**config.mk**
```make
export PLATFORM = ihp-sg13g2
export DESIGN_NAME = multdiv_iter_flat
export DESIGN_NICKNAME = d
export VERILOG_FILES = /design/src/rtl/multdiv_iter_if.sv /design/src/rtl/multdiv_iter.sv /design/src/flat_wrapper.sv
export SDC_FILE = /design/constraint.sdc
export NUM_CORES = 1
export LEC_CHECK = 0
export BUFFER_PORTS_ARGS = -buffer_cell sg13g2_buf_2
export CAP_MARGIN = 25
export CORE_MARGIN = 17
export CORE_UTILIZATION = 40
export DETAILED_ROUTE_END_ITERATION = 10
export SYNTH_ARGS = -nofsm -noshare
export SYNTH_HDL_FRONTEND = slang
export SYNTH_SLANG_ARGS = --single-unit
```
**constraint.sdc**
```tcl
create_clock -name clock -period 2.9 [get_ports clock]
set_input_delay 0.58 -clock clock [delete_from_list [all_inputs] [get_ports clock]]
set_output_delay 0.58 -clock clock [all_outputs]
set_load 0.01 [all_outputs]
```
**src/rtl/multdiv_iter_if.sv**
```systemverilog
// Operand/control/result bundle between a requester and the iterative multiply/divide unit.
// Latency: wires only; no storage.
// Backpressure: none; start pulses are fire-and-forget and results arrive as a one-cycle pulse.
//
// Ports (as signals):
//   data_operandA / data_operandB : signed operands, sampled only on a start edge
//   ctrl_MULT / ctrl_DIV          : one-cycle start pulses (multiply wins if both are high)
//   data_result / data_exception  : result word and overflow / divide-by-zero flag
//   data_resultRDY                : one-cycle completion pulse
interface multdiv_iter_if;
  logic [31:0] data_operandA;
  logic [31:0] data_operandB;
  logic        ctrl_MULT;
  logic        ctrl_DIV;
  logic [31:0] data_result;
  logic        data_exception;
  logic        data_resultRDY;

  modport master (
    output data_operandA, data_operandB, ctrl_MULT, ctrl_DIV,
    input  data_result, data_exception, data_resultRDY
  );

  modport slave (
    input  data_operandA, data_operandB, ctrl_MULT, ctrl_DIV,
    output data_result, data_exception, data_resultRDY
  );
endinterface

```
**src/rtl/multdiv_iter.sv**
```systemverilog
// Iterative signed 32x32 multiply (radix-2 Booth) and 32/32 divide (restoring, on magnitudes).
// Latency: fixed 33 cycles from the start edge to the data_resultRDY pulse, for every operand value.
// Backpressure: none; a new start pulse aborts any operation in flight and restarts with new operands.
//
// Ports:
//   clock : sole clock, rising edge
//   reset : synchronous, active-high; clears all state and outputs
//   bus   : multdiv_iter_if slave modport (operands, start pulses, result, exception, ready pulse)
module multdiv_iter (
  input  logic           clock,
  input  logic           reset,
  multdiv_iter_if.slave  bus
);

  localparam logic [1:0] ST_IDLE = 2'd0;
  localparam logic [1:0] ST_MULT = 2'd1;
  localparam logic [1:0] ST_DIV  = 2'd2;
  localparam logic [1:0] ST_DONE = 2'd3;

  localparam logic [4:0] ALU_ADD = 5'b00000;
  localparam logic [4:0] ALU_SUB = 5'b00001;

  logic [1:0]  state;
  logic [4:0]  iter_cnt;
  logic [31:0] mcand;      // multiplicand, or divisor magnitude
  logic [31:0] prod_hi;    // product upper half, or partial remainder
  logic [31:0] prod_lo;    // multiplier / product lower half, or dividend shifting into quotient
  logic        booth_bit;
  logic        op_div;
  logic        quo_neg;
  logic        div_zero;
  logic        div_ovf;

  // Shared 32-bit ALU: every iteration add/subtract goes through here.
  logic [4:0]  alu_op;
  logic [31:0] alu_a;
  logic [31:0] alu_b;
  logic [31:0] alu_b_eff;
  logic [31:0] alu_sum;
  logic        alu_cout;
  logic        alu_ovf;

  always_comb begin
    alu_b_eff = (alu_op == ALU_SUB) ? ~alu_b : alu_b;
    {alu_cout, alu_sum} = {1'b0, alu_a} + {1'b0, alu_b_eff} + {32'd0, (alu_op == ALU_SUB)};
    alu_ovf = (alu_a[31] == alu_b_eff[31]) && (alu_sum[31] != alu_a[31]);
  end

  logic [1:0]  booth_pair;
  logic        booth_act;
  logic [31:0] rem_sh;
  logic [31:0] mult_acc;
  logic        mult_sign;

  always_comb begin
    booth_pair = {prod_lo[0], booth_bit};
    booth_act  = (booth_pair == 2'b01) || (booth_pair == 2'b10);
    rem_sh     = {prod_hi[30:0], prod_lo[31]};
    alu_a      = (state == ST_DIV) ? rem_sh : prod_hi;
    alu_b      = mcand;
    alu_op     = ((state == ST_DIV) || (booth_pair == 2'b10)) ? ALU_SUB : ALU_ADD;
    mult_acc   = booth_act ? alu_sum : prod_hi;
    // The add/subtract can overflow 32 bits (e.g. multiplicand 0x80000000); the true
    // sign of the 33-bit sum is what must be shifted in, so correct it with the ALU overflow.
    mult_sign  = booth_act ? (alu_sum[31] ^ alu_ovf) : prod_hi[31];
  end

  logic [31:0] a_mag;
  logic [31:0] b_mag;
  logic [31:0] quo_signed;

  always_comb begin
    a_mag      = bus.data_operandA[31] ? (32'd0 - bus.data_operandA) : bus.data_operandA;
    b_mag      = bus.data_operandB[31] ? (32'd0 - bus.data_operandB) : bus.data_operandB;
    quo_signed = quo_neg ? (32'd0 - prod_lo) : prod_lo;
  end

  always_ff @(posedge clock) begin
    if (reset) begin
      state              <= ST_IDLE;
      iter_cnt           <= 5'd0;
      mcand              <= 32'd0;
      prod_hi            <= 32'd0;
      prod_lo            <= 32'd0;
      booth_bit          <= 1'b0;
      op_div             <= 1'b0;
      quo_neg            <= 1'b0;
      div_zero           <= 1'b0;
      div_ovf            <= 1'b0;
      bus.data_result    <= 32'd0;
      bus.data_exception <= 1'b0;
      bus.data_resultRDY <= 1'b0;
    end else begin
      bus.data_resultRDY <= 1'b0;
      if (bus.ctrl_MULT) begin
        state     <= ST_MULT;
        iter_cnt  <= 5'd0;
        mcand     <= bus.data_operandA;
        prod_hi   <= 32'd0;
        prod_lo   <= bus.data_operandB;
        booth_bit <= 1'b0;
        op_div    <= 1'b0;
      end else if (bus.ctrl_DIV) begin
        state     <= ST_DIV;
        iter_cnt  <= 5'd0;
        mcand     <= b_mag;
        prod_hi   <= 32'd0;
        prod_lo   <= a_mag;
        booth_bit <= 1'b0;
        op_div    <= 1'b1;
        quo_neg   <= bus.data_operandA[31] ^ bus.data_operandB[31];
        div_zero  <= (bus.data_operandB == 32'd0);
        div_ovf   <= (bus.data_operandA == 32'h8000_0000) && (bus.data_operandB == 32'hFFFF_FFFF);
      end else begin
        case (state)
          ST_MULT: begin
            prod_hi   <= {mult_sign, mult_acc[31:1]};
            prod_lo   <= {mult_acc[0], prod_lo[31:1]};
            booth_bit <= prod_lo[0];
            iter_cnt  <= iter_cnt + 5'd1;
            if (iter_cnt == 5'd31) state <= ST_DONE;
          end
          ST_DIV: begin
            // Carry out of the subtract means no borrow: the trial fits, keep it.
            if (alu_cout) begin
              prod_hi <= alu_sum;
              prod_lo <= {prod_lo[30:0], 1'b1};
            end else begin
              prod_hi <= rem_sh;
              prod_lo <= {prod_lo[30:0], 1'b0};
            end
            iter_cnt <= iter_cnt + 5'd1;
            if (iter_cnt == 5'd31) state <= ST_DONE;
          end
          ST_DONE: begin
            state              <= ST_IDLE;
            bus.data_resultRDY <= 1'b1;
            if (op_div) begin
              bus.data_result    <= div_zero ? 32'd0 : quo_signed;
              bus.data_exception <= div_zero | div_ovf;
            end else begin
              bus.data_result    <= prod_lo;
              bus.data_exception <= (prod_hi != {32{prod_lo[31]}});
            end
          end
          default: ;
        endcase
      end
    end
  end

endmodule

```
**src/flat_wrapper.sv**
```systemverilog
// flat-port wrapper written by rule: the top's interface ports become plain ports
module multdiv_iter_flat 
  (clock, reset, bus_data_operandA, bus_data_operandB, bus_ctrl_MULT, bus_ctrl_DIV, bus_data_result, bus_data_exception, bus_data_resultRDY);
  multdiv_iter_if bus_i ();
  input  logic clock;
  input  logic reset;
  input wire logic [$bits(bus_i.data_operandA)-1:0] bus_data_operandA;
  input wire logic [$bits(bus_i.data_operandB)-1:0] bus_data_operandB;
  input wire logic [$bits(bus_i.ctrl_MULT)-1:0] bus_ctrl_MULT;
  input wire logic [$bits(bus_i.ctrl_DIV)-1:0] bus_ctrl_DIV;
  output wire logic [$bits(bus_i.data_result)-1:0] bus_data_result;
  output wire logic [$bits(bus_i.data_exception)-1:0] bus_data_exception;
  output wire logic [$bits(bus_i.data_resultRDY)-1:0] bus_data_resultRDY;
  assign bus_i.data_operandA = bus_data_operandA;
  assign bus_i.data_operandB = bus_data_operandB;
  assign bus_i.ctrl_MULT = bus_ctrl_MULT;
  assign bus_i.ctrl_DIV = bus_ctrl_DIV;
  assign bus_data_result = bus_i.data_result;
  assign bus_data_exception = bus_i.data_exception;
  assign bus_data_resultRDY = bus_i.data_resultRDY;
  multdiv_iter u_core (.clock(clock), .reset(reset), .bus(bus_i));
endmodule
```
==> results of run 1 <==
-- placed cells by master (no fill, tap or decap), types with 38 or more instances in the layout --
cell and n:
a21oi_1 191, a221oi_1 66, a22oi_1 70, buf_1 232, buf_2 126, buf_8 38
dfrbpq_1 140, inv_1 97, mux2_1 73, nand2_1 220, nand2b_1 39, nor2_1 205
nor2b_1 55, nor3_1 63, o21ai_1 223, tiehi 142, xnor2_1 142, xor2_1 56
-- final timing paths --
path	endpoint	start
worst max-delay path	u_core.prod_hi[28]$_SDFFE_PP0P_	u_core.state[0]$_SDFFE_PP0P_
worst min-delay path	u_core.bus.data_result[20]$_SDFFE_PP0P_	u_core.bus.data_result[20]$_SDFFE_PP0P_
worst max register to register	u_core.prod_hi[28]$_SDFFE_PP0P_	u_core.state[0]$_SDFFE_PP0P_
worst min register to register	u_core.bus.data_result[20]$_SDFFE_PP0P_	u_core.bus.data_result[20]$_SDFFE_PP0P_
-- metrics by stage --
stage	setup TNS [ns]	total power (µW)	instances	hold WS [ns]
6_report	0	6400	2469	0.290
5_1_grt	-0.0126	6650	2469	0.303
4_1_cts	0	6400	2442	0.290
3_5_place_dp	-0.0736	3960	2379	0.275
3_3_place_gp	-0.00711	3940	2379	0.277
2_1_floorplan	0	3700	2360	0.267
-- worst max-delay path, delay by kind of cell, from the launching register on --
kind | cells | cell delay, ns
AO/OA/AOI/OAI | 6 | 0.82
XOR/XNOR | 1 | 0.18
buffers and inverters | 2 | 0.20
flip-flops | 1 | 0.21
multiplexers | 2 | 0.40
AND/OR/NAND/NOR | 5 | 0.78
-- sequential cells by signal, indices dropped and copies added, names as in the netlist --
signal and flops:
u_core.div_zero 1, u_core.op_div 1, u_core.iter_cnt 5, u_core.booth_bit 1
u_core.quo_neg 1, u_core.state 2, u_core.alu_b 32, u_core.prod_lo 32
u_core.bus.data_resultRDY 1, u_core.div_ovf 1, u_core.bus.data_exception 1, u_core.bus.data_result 32
u_core.prod_hi 32
-- power groups by stage --
stage / Sequential (µW) / Combinational, µW / Clock, µW
after global routing: 2840 / 1260 / 2550
after detailed placement: 2850 / 1110 / 0
after global placement: 2850 / 1090 / 0
after floorplan: 2780 / 924 / 0
after CTS: 2830 / 1120 / 2450
final: 2830 / 1150 / 2420
-- cell type report --
type	instances	area (µm²)	share of cell area [%]
clock buffer	49	1500	4.93
clock inverter	14	76.2	0.250
inverter	83	452	1.48
multi-input combinational	1668	17400	57.1
sequential	142	6960	22.8
tie	142	1030	3.38
timing repair buffer	371	3060	10.0
-- cell families (layout without fill, tap and decap cells) --
| group | after synthesis | count (layout) |
|---|---|---|
| buf+inv | 408 | 517 |
| compound gates | 587 | 587 |
| simple gates | 802 | 802 |
| xor+xnor | 198 | 198 |
| flops | 142 | 142 |
| mux | 81 | 81 |
| other cells | 1 | 142 |
-- routing by layer --
metal	up-vias	global-route usage, %	wire [µm]
Metal1	7939	-	-
Metal2	7402	23.4	32800
Metal3	629	15.8	30000
Metal4	0	0.935	4610
Metal5	-	0	0
-- cell usage after synthesis, drive strengths merged (36+ instances only) --
library cell and number:
a221oi 66, a22oi 70, nor2 207, inv 83, nand2b 46, xnor2 142
nor3 75, dfrbpq 142, xor2 56, o21ai 223, buf 325, mux2 81
a21oi 198, nor2b 58, nand2 222, nand3 36
-- what timing repair did --
action                                  in CTS  in global routing
endpoints found under the setup margin       1                 35
gates resized for setup                      1                 29
setup buffers                                0                 27
pin swaps                                    0                 23
==> flow_summary.yaml, run 1 <==
yosys:
  synth_xor_area_share_pct: 10.4
  ys_seq_area_share_pct: 25.1
  syn_area_um2: 27700
  netlist-cell-type-count: 39
  synthMuxAreaShare_pct: 5.30
  synth.largest_area_cell: "dfrbpq_1"
  synth_area_leaders: "dfrbpq_1, xnor2_1, o21ai_1, buf_1, a21oi_1"
  synth_compound_area_share_pct: 21.5
  synth_comb_area_leader: "simple AND/OR/NAND/NOR gates"
  synthesis.instances: 2219
  ys.flop_type: "dfrbpq_1"
  synthSimpleGateAreaFrac_pct: 25.4
  synth-seq-cells: 142
  synth_area_per_cell_um2: 12.5
  synth_warnings: 1
  synth_top_area_share_pct: 25.1
cells_and_area:
  nets: 2525
  design_area_um2: 30500
  utilization_pct: 44.5
  insertedDiodeCount: 0
  fillers: 4335
  syn_to_final_growth_pct: 9.95
  drive_gt1_share_pct: 9.92
floorplanning:
  ios: 102
  die-area_um2: 88400
  initial_core_util_pct: 40.5
  die_w_um: 297
  core-area_um2: 68500
  taps: 0
  fp-row-count: 69
  fp.dieH_um: 297
placement:
  place.gp.congestion: 0.522
  place_hpwl_um: 53900
  pre_cts_ws_ns: -0.0487
  port_buffers: 101
  place_area_um2: 28600
sta:
  min_period_ns: 2.74
  min_period_over_period_pct: 94.5
  worst_pin_slew_ns: 0.538
  fmax_mhz: 365
  setup_viol: 0
  fin_worst_skew_ns: 0.0103
  hold_violations: 0
  worst_slack_ns: 0.160
  slew_headroom_pct: 78.6
  slew_viol_final: 0
  drv_fanout: 1
routing:
  drc: 0
  drt_iter0_markers: 1157
  wl_per_cell_um: 27.3
  wl_um: 67400
  firstDrtPassIters: 5
  detail-route-antenna-nets: 0
  viasPerCell: 6.47
  via_count: 16000
clocking:
  h-tree-depth: 5
  cts_buffers: 49
  holdBufCountCts: 0
  cts.sinks: 142
  clk_latency_ns: 0.38
  clk_pin_slew_ns: 0.03
  root_buffer: "buf_8"
  clockBufferDepth: 3
  cts_tree: "built"
grt:
  grt_max_degree: 17
  antenna_found_initial: 0
  grt_first_pass_wirelength_um: 105000
  grt_pass1_vias: 15700
  grt-ovfl-total: 0
  grt_usage_pct: 9.81
power:
  power.leakage_uw: 2.50
  p_seq_share_pct: 44.2
  switching_share_pct: 24.2
  p_per_area_nw_per_um2: 210
  p_switching_uw: 1550
  pwr-share-clk_pct: 37.9
  peakVddDrop_mv: 10.8
  p_int_uw: 4850
  power_frac_comb_pct: 17.9
setup_path:
  cp.arrival_ns: 2.97
  critPathLaunchType: "flip-flop"
  crit_chain: "nand2b_2, buf_8, buf_4, mux2_2, and2_1, a221oi_1, a21o_2, a221oi_1, nor4_2, o21ai_1, or3_1, a21oi_2, mux2_1, nor3_2, xor2_1, a221oi_1"
  worst_ep_required_time_ns: 3.13
  reg2reg_slack_ns: 0.16
  critPathMaxStageDelay_ns: 0.25
  crit_type: "flip-flop to flip-flop"
  crit_top_cell: "a221oi_1"
  reg2regPathDepth: 16
  path_max_fanout: 8
  endpoint_kind: "flip-flop"
  cp_slowest_cell: "nor4_2"
run_status:
  violations: "fanout limit"
  status: "complete, but fails checks"
hold_path:
  hold_path_depth: 2
  hp-class: "flip-flop to flip-flop"
flow_run:
  maxCapViolCount: 0
(Power assumes the default switching activity.)
==> run 2: changes to the inputs <==
MAX_ROUTING_LAYER = Metal4   (was default)
==> flow_summary.yaml, run 2 (synthesis gave the netlist of run 1 again) <==
run_status:
  status: "complete, but fails checks"
  violations: "fanout limit"
sta:
  fmax_mhz: 365
  fin_worst_skew_ns: 0.0110
  slew_viol_final: 0
  setup_viol: 0
  slew_headroom_pct: 78.9
  worst_pin_slew_ns: 0.530
  hold_violations: 0
  min_period_ns: 2.74
  drv_fanout: 1
  min_period_over_period_pct: 94.5
placement:
  placed_cells: 2379
  place_area_um2: 28600
  place.gp.congestion: 0.649
  port_buffers: 101
  place_hpwl_um: 53900
clocking:
  cts_tree: "built"
  cts_buffers: 49
  clk_latency_ns: 0.38
  holdBufCountCts: 0
  h-tree-depth: 5
  clk_pin_slew_ns: 0.03
  root_buffer: "buf_8"
  cts.sinks: 142
  clockBufferDepth: 3
routing:
  via_count: 16000
  detail-route-antenna-nets: 0
  firstDrtPassIters: 5
  wl_per_cell_um: 27.4
  drc: 0
  wl_um: 67400
  viasPerCell: 6.49
  drt_iter0_markers: 1107
power:
  power_frac_comb_pct: 17.9
  p_int_uw: 4850
  total_power_uw: 6410
  p_seq_share_pct: 44.2
  power.leakage_uw: 2.50
  p_switching_uw: 1550
  switching_share_pct: 24.2
  pwr-share-clk_pct: 37.9
  peakVddDrop_mv: 10.7
  p_per_area_nw_per_um2: 211
cells_and_area:
  final_cell_mix: "buf_1, o21ai_1, nand2_1"
  fillers: 4336
  drive_gt1_share_pct: 9.90
  stdcell_count: 2464
  multi_input_comb_area_um2: 17400
  design_area_um2: 30400
  insertedDiodeCount: 0
  utilization_pct: 44.5
  seq_area_um2: 6960
  nets: 2520
  final_common_cell: "buf_1"
  syn_to_final_growth_pct: 9.80
floorplanning:
  fp.dieH_um: 297
  core-area_um2: 68500
  initial_core_util_pct: 40.5
  ios: 102
  taps: 0
  die_w_um: 297
  die-area_um2: 88400
  fp-row-count: 69
setup_path:
  reg2reg_slack_ns: 0.16
  critPathLaunchType: "flip-flop"
  endpoint_kind: "flip-flop"
  critPathMaxStageDelay_ns: 0.25
  crit_type: "flip-flop to flip-flop"
  cp.arrival_ns: 2.99
  r2r_start: "u_core.state[0]$_SDFFE_PP0P_"
  path_max_fanout: 8
  worst_ep_required_time_ns: 3.15
  crit_chain: "nand2b_2, buf_4, buf_4, buf_1, mux2_1, o21ai_1, nor3_1, or4_1, a21oi_2, buf_1, nor2b_1, o21ai_1, a221oi_1, xnor2_1, mux2_1, a221oi_1, nor2_1"
  cp_slowest_cell: "or4_1"
  reg2reg_to: "u_core.prod_hi[16]$_SDFFE_PP0P_"
  reg2regPathDepth: 17
hold_path:
  hp-start: "u_core.bus.data_result[22]$_SDFFE_PP0P_"
  min_to: "u_core.bus.data_result[22]$_SDFFE_PP0P_"
  hold_path_depth: 2
  hp-class: "flip-flop to flip-flop"
grt:
  grt_pass1_vias: 15800
  grt-ovfl-total: 0
  grt_usage_pct: 13.6
  antenna_found_initial: 0
  grt_first_pass_wirelength_um: 105000
  grt_max_degree: 17
flow_run:
  maxCapViolCount: 0
[run 2: area by class of cell]
| cell class | instances | area share (%) |
|---|---|---|
| tie cells | 142 | 3.39 |
| clock inverters | 14 | 0.250 |
| multi-input cells | 1668 | 57.1 |
| inverters | 83 | 1.48 |
| clock buffers | 49 | 4.94 |
| flip-flops and latches | 142 | 22.9 |
| repair buffers | 366 | 9.95 |
[run 2: power by group through the flow]
stage	Sequential [µW]	Combinational (µW)	Clock, µW
6_report	2830	1150	2430
2_1_floorplan	2780	924	0
4_1_cts	2830	1120	2450
3_5_place_dp	2850	1110	0
3_3_place_gp	2850	1090	0
5_1_grt	2840	1260	2550
[run 2: timing repair]
| action | 4_1_cts | 5_1_grt |
|---|---|---|
| pin swaps | 0 | 23 |
| setup buffers | 0 | 22 |
| setup endpoints to repair | 1 | 35 |
| resized for setup | 1 | 29 |
[run 2: worst max-delay path: cells and delay by family (launching register included)]
family / cells / cell delay [ns]
muxes: 2 / 0.32
DFF: 1 / 0.21
AOI/OAI and AO/OA: 5 / 0.82
buffers and inverters: 4 / 0.48
and+or+nand+nor: 5 / 0.65
xor gates and xnor gates: 1 / 0.14
[run 2: metal layers]
| layer | global-route usage, % | part of all wire (%) | wire (µm) | vias up |
|---|---|---|---|---|
| Metal5 | - | 0 | 0 | - |
| Metal4 | 1.08 | 7.0 | 4740 | 0 |
| Metal3 | 15.8 | 45 | 30100 | 629 |
| Metal2 | 23.3 | 48 | 32600 | 7427 |
| Metal1 | - | - | - | 7930 |
[run 2: worst max-delay path by stage]
stage,endpoint,slack [ns],cells past startpoint,startpoint
6_report,u_core.prod_hi[16]$_SDFFE_PP0P_,0.16,17,u_core.state[0]$_SDFFE_PP0P_
5_1_grt,u_core.prod_hi[2]$_SDFFE_PP0P_,-0.02,19,u_core.state[0]$_SDFFE_PP0P_
4_1_cts,u_core.prod_hi[31]$_SDFFE_PP0P_,0.004,18,u_core.state[0]$_SDFFE_PP0P_
3_5_place_dp,u_core.prod_lo[31]$_SDFFE_PP0P_,-0.05,14,bus_data_operandA[2]
3_3_place_gp,u_core.prod_lo[31]$_SDFFE_PP0P_,-0.007,14,bus_data_operandA[1]
2_1_floorplan,u_core.prod_lo[31]$_SDFFE_PP0P_,0.29,17,bus_data_operandA[0]
[run 2: through the flow]
step | setup slack [ns] | setup TNS, ns | hold WS [ns]
finish | 0.160 | 0 | 0.288
global route | -0.0214 | -0.0571 | 0.303
CTS | 0.00368 | 0 | 0.290
detailed placement | -0.0487 | -0.0736 | 0.275
global placement | -0.00711 | -0.00711 | 0.277
floorplan | 0.288 | 0 | 0.267
==> run 3: changes to the inputs <==
CORE_MARGIN = 20   (was 17)
CORE_UTILIZATION = 60   (was 40)
PLACE_DENSITY = 0.79   (was default)
RECOVER_POWER = 25   (was default)
==> flow_summary.yaml, run 3 (synthesis gave the netlist of run 1 again) <==
routing:
  via_count: 16100
  wl_per_cell_um: 26.2
  detail-route-antenna-nets: 0
  drt_iter0_markers: 1152
  viasPerCell: 6.60
  wl_um: 63900
  drc: 0
  firstDrtPassIters: 5
grt:
  antenna_found_initial: 0
  grt_pass1_vias: 15500
  grt_max_degree: 17
  grt_first_pass_wirelength_um: 101000
  grt-ovfl-total: 0
  grt_usage_pct: 17.7
setup_path:
  crit_chain: "nand2b_2, buf_8, buf_2, mux2_1, o21ai_1, a221oi_1, or4_1, nor4_2, a221oi_1, buf_2, a21oi_2, nor3_2, nor4_2, xor2_1, and3_1, nor3_2, nor4_2"
  path_delay_family: "simple AND/OR/NAND/NOR gates"
  crit_type: "flip-flop to flip-flop"
  crit_top_cell: "nor4_2"
  cp.arrival_ns: 2.99
  endpoint_kind: "flip-flop"
  critPathLaunchType: "flip-flop"
  path_max_fanout: 8
  worst_ep_required_time_ns: 3.13
  cp_slowest_cell: "or4_1"
  critPathMaxStageDelay_ns: 0.26
  worst-path-buf-inv: 3
cells_and_area:
  drive_gt1_share_pct: 8.09
  stdcell_count: 2436
  final_common_cell: "buf_1"
  fillers: 2335
  syn_to_final_growth_pct: 8.89
  nets: 2492
  insertedDiodeCount: 0
  final_cell_mix: "buf_1, o21ai_1, nand2_1"
  multi_input_comb_area_um2: 17400
  utilization_pct: 66.5
  seq_area_um2: 6960
  design_area_um2: 30200
floorplanning:
  fp.dieH_um: 255
  fp-row-count: 56
  die-area_um2: 65000
  ios: 102
  die_w_um: 255
  taps: 0
  core-area_um2: 45400
  initial_core_util_pct: 61.0
placement:
  place.gp.congestion: 0.669
  port_buffers: 101
  placed_cells: 2361
  place_area_um2: 28600
  place_hpwl_um: 50600
power:
  power_frac_comb_pct: 17.8
  p_switching_uw: 1560
  switching_share_pct: 24.3
  power.leakage_uw: 1.11
  p_per_area_nw_per_um2: 212
  p_int_uw: 4860
  p_seq_share_pct: 44.1
  pwr-share-clk_pct: 38.1
  peakVddDrop_mv: 4.77
clocking:
  clk_latency_ns: 0.38
  clk_pin_slew_ns: 0.03
  cts_tree: "built"
  h-tree-depth: 5
  cts.sinks: 142
  clockBufferDepth: 3
  cts_buffers: 49
  root_buffer: "buf_8"
sta:
  min_period_over_period_pct: 95.4
  setup_viol: 0
  drv_fanout: 1
  hold_violations: 0
  slew_headroom_pct: 76.9
  fmax_mhz: 362
  rsz0062_at_grt: "yes"
  slew_viol_final: 0
  worst_pin_slew_ns: 0.579
  fin_worst_skew_ns: 0.0145
  min_period_ns: 2.77
run_status:
  violations: "fanout limit"
  status: "complete, but fails checks"
hold_path:
  hp-class: "flip-flop to flip-flop"
flow_run:
  maxCapViolCount: 0
## run 3: cell count changes in the layout (fill, tap and decap cells not counted), sizes merged
cell  previous run  this run
buf            415       387
## run 3: stage by stage
step | hold WS (ns) | TNS [ns] | total power (µW) | worst slack, ns
after floorplan | 0.267 | 0 | 3700 | 0.288
after global placement | 0.273 | 0 | 3920 | 0.0643
after detailed placement | 0.275 | 0 | 3950 | 0.0103
after CTS | 0.286 | 0 | 6380 | 0.00682
after global routing | 0.301 | -0.0293 | 6630 | -0.0158
final | 0.285 | 0 | 6420 | 0.134
## run 3: path summary, 6_finish.rpt
kind / start / endpoint / cells past startpoint / slack, ns
max: u_core.state[0]$_SDFFE_PP0P_ / u_core.prod_hi[30]$_SDFFE_PP0P_ / 17 / 0.13
min: u_core.bus.data_result[29]$_SDFFE_PP0P_ / u_core.bus.data_result[29]$_SDFFE_PP0P_ / 2 / 0.28
max reg2reg: u_core.state[0]$_SDFFE_PP0P_ / u_core.prod_hi[30]$_SDFFE_PP0P_ / 17 / 0.13
min reg2reg: u_core.bus.data_result[29]$_SDFFE_PP0P_ / u_core.bus.data_result[29]$_SDFFE_PP0P_ / 2 / 0.28
## run 3: repair_timing
action                                  4_1_cts  5_1_grt
hold buffers                                  0        0
gates resized for setup                       0        9
endpoints found under the setup margin        0       33
setup buffers                                 0       12
## run 3: layout make-up
class | count | share of cell area [%]
Timing Repair Buffer | 338 | 9.27
Clock buffer | 49 | 4.98
Tie cell | 142 | 3.41
Multi-Input combinational cell | 1668 | 57.5
Inverter | 83 | 1.50
Clock inverter | 14 | 0.252
Sequential cell | 142 | 23.0
## run 3: power by group through the flow
stage | Clock (µW) | Sequential (µW) | Combinational, µW
after global placement | 0 | 2850 | 1070
final | 2440 | 2830 | 1140
after CTS | 2440 | 2830 | 1110
after detailed placement | 0 | 2850 | 1100
after floorplan | 0 | 2780 | 924
after global routing | 2550 | 2840 | 1250
## run 3: layer usage
metal	vias up	track usage (%)	routed length (µm)
Metal1	7893	-	-
Metal2	7340	31.9	30900
Metal3	838	19.6	27500
Metal4	0	1.27	5520
Metal5	-	-	0
## run 3: worst min-delay path: cells and delay by family, from the launching register on
kind	cells	cell delay (ns)
AO/OA/AOI/OAI	1	0.04
flip-flops	1	0.18
AND/OR/NAND/NOR	1	0.04
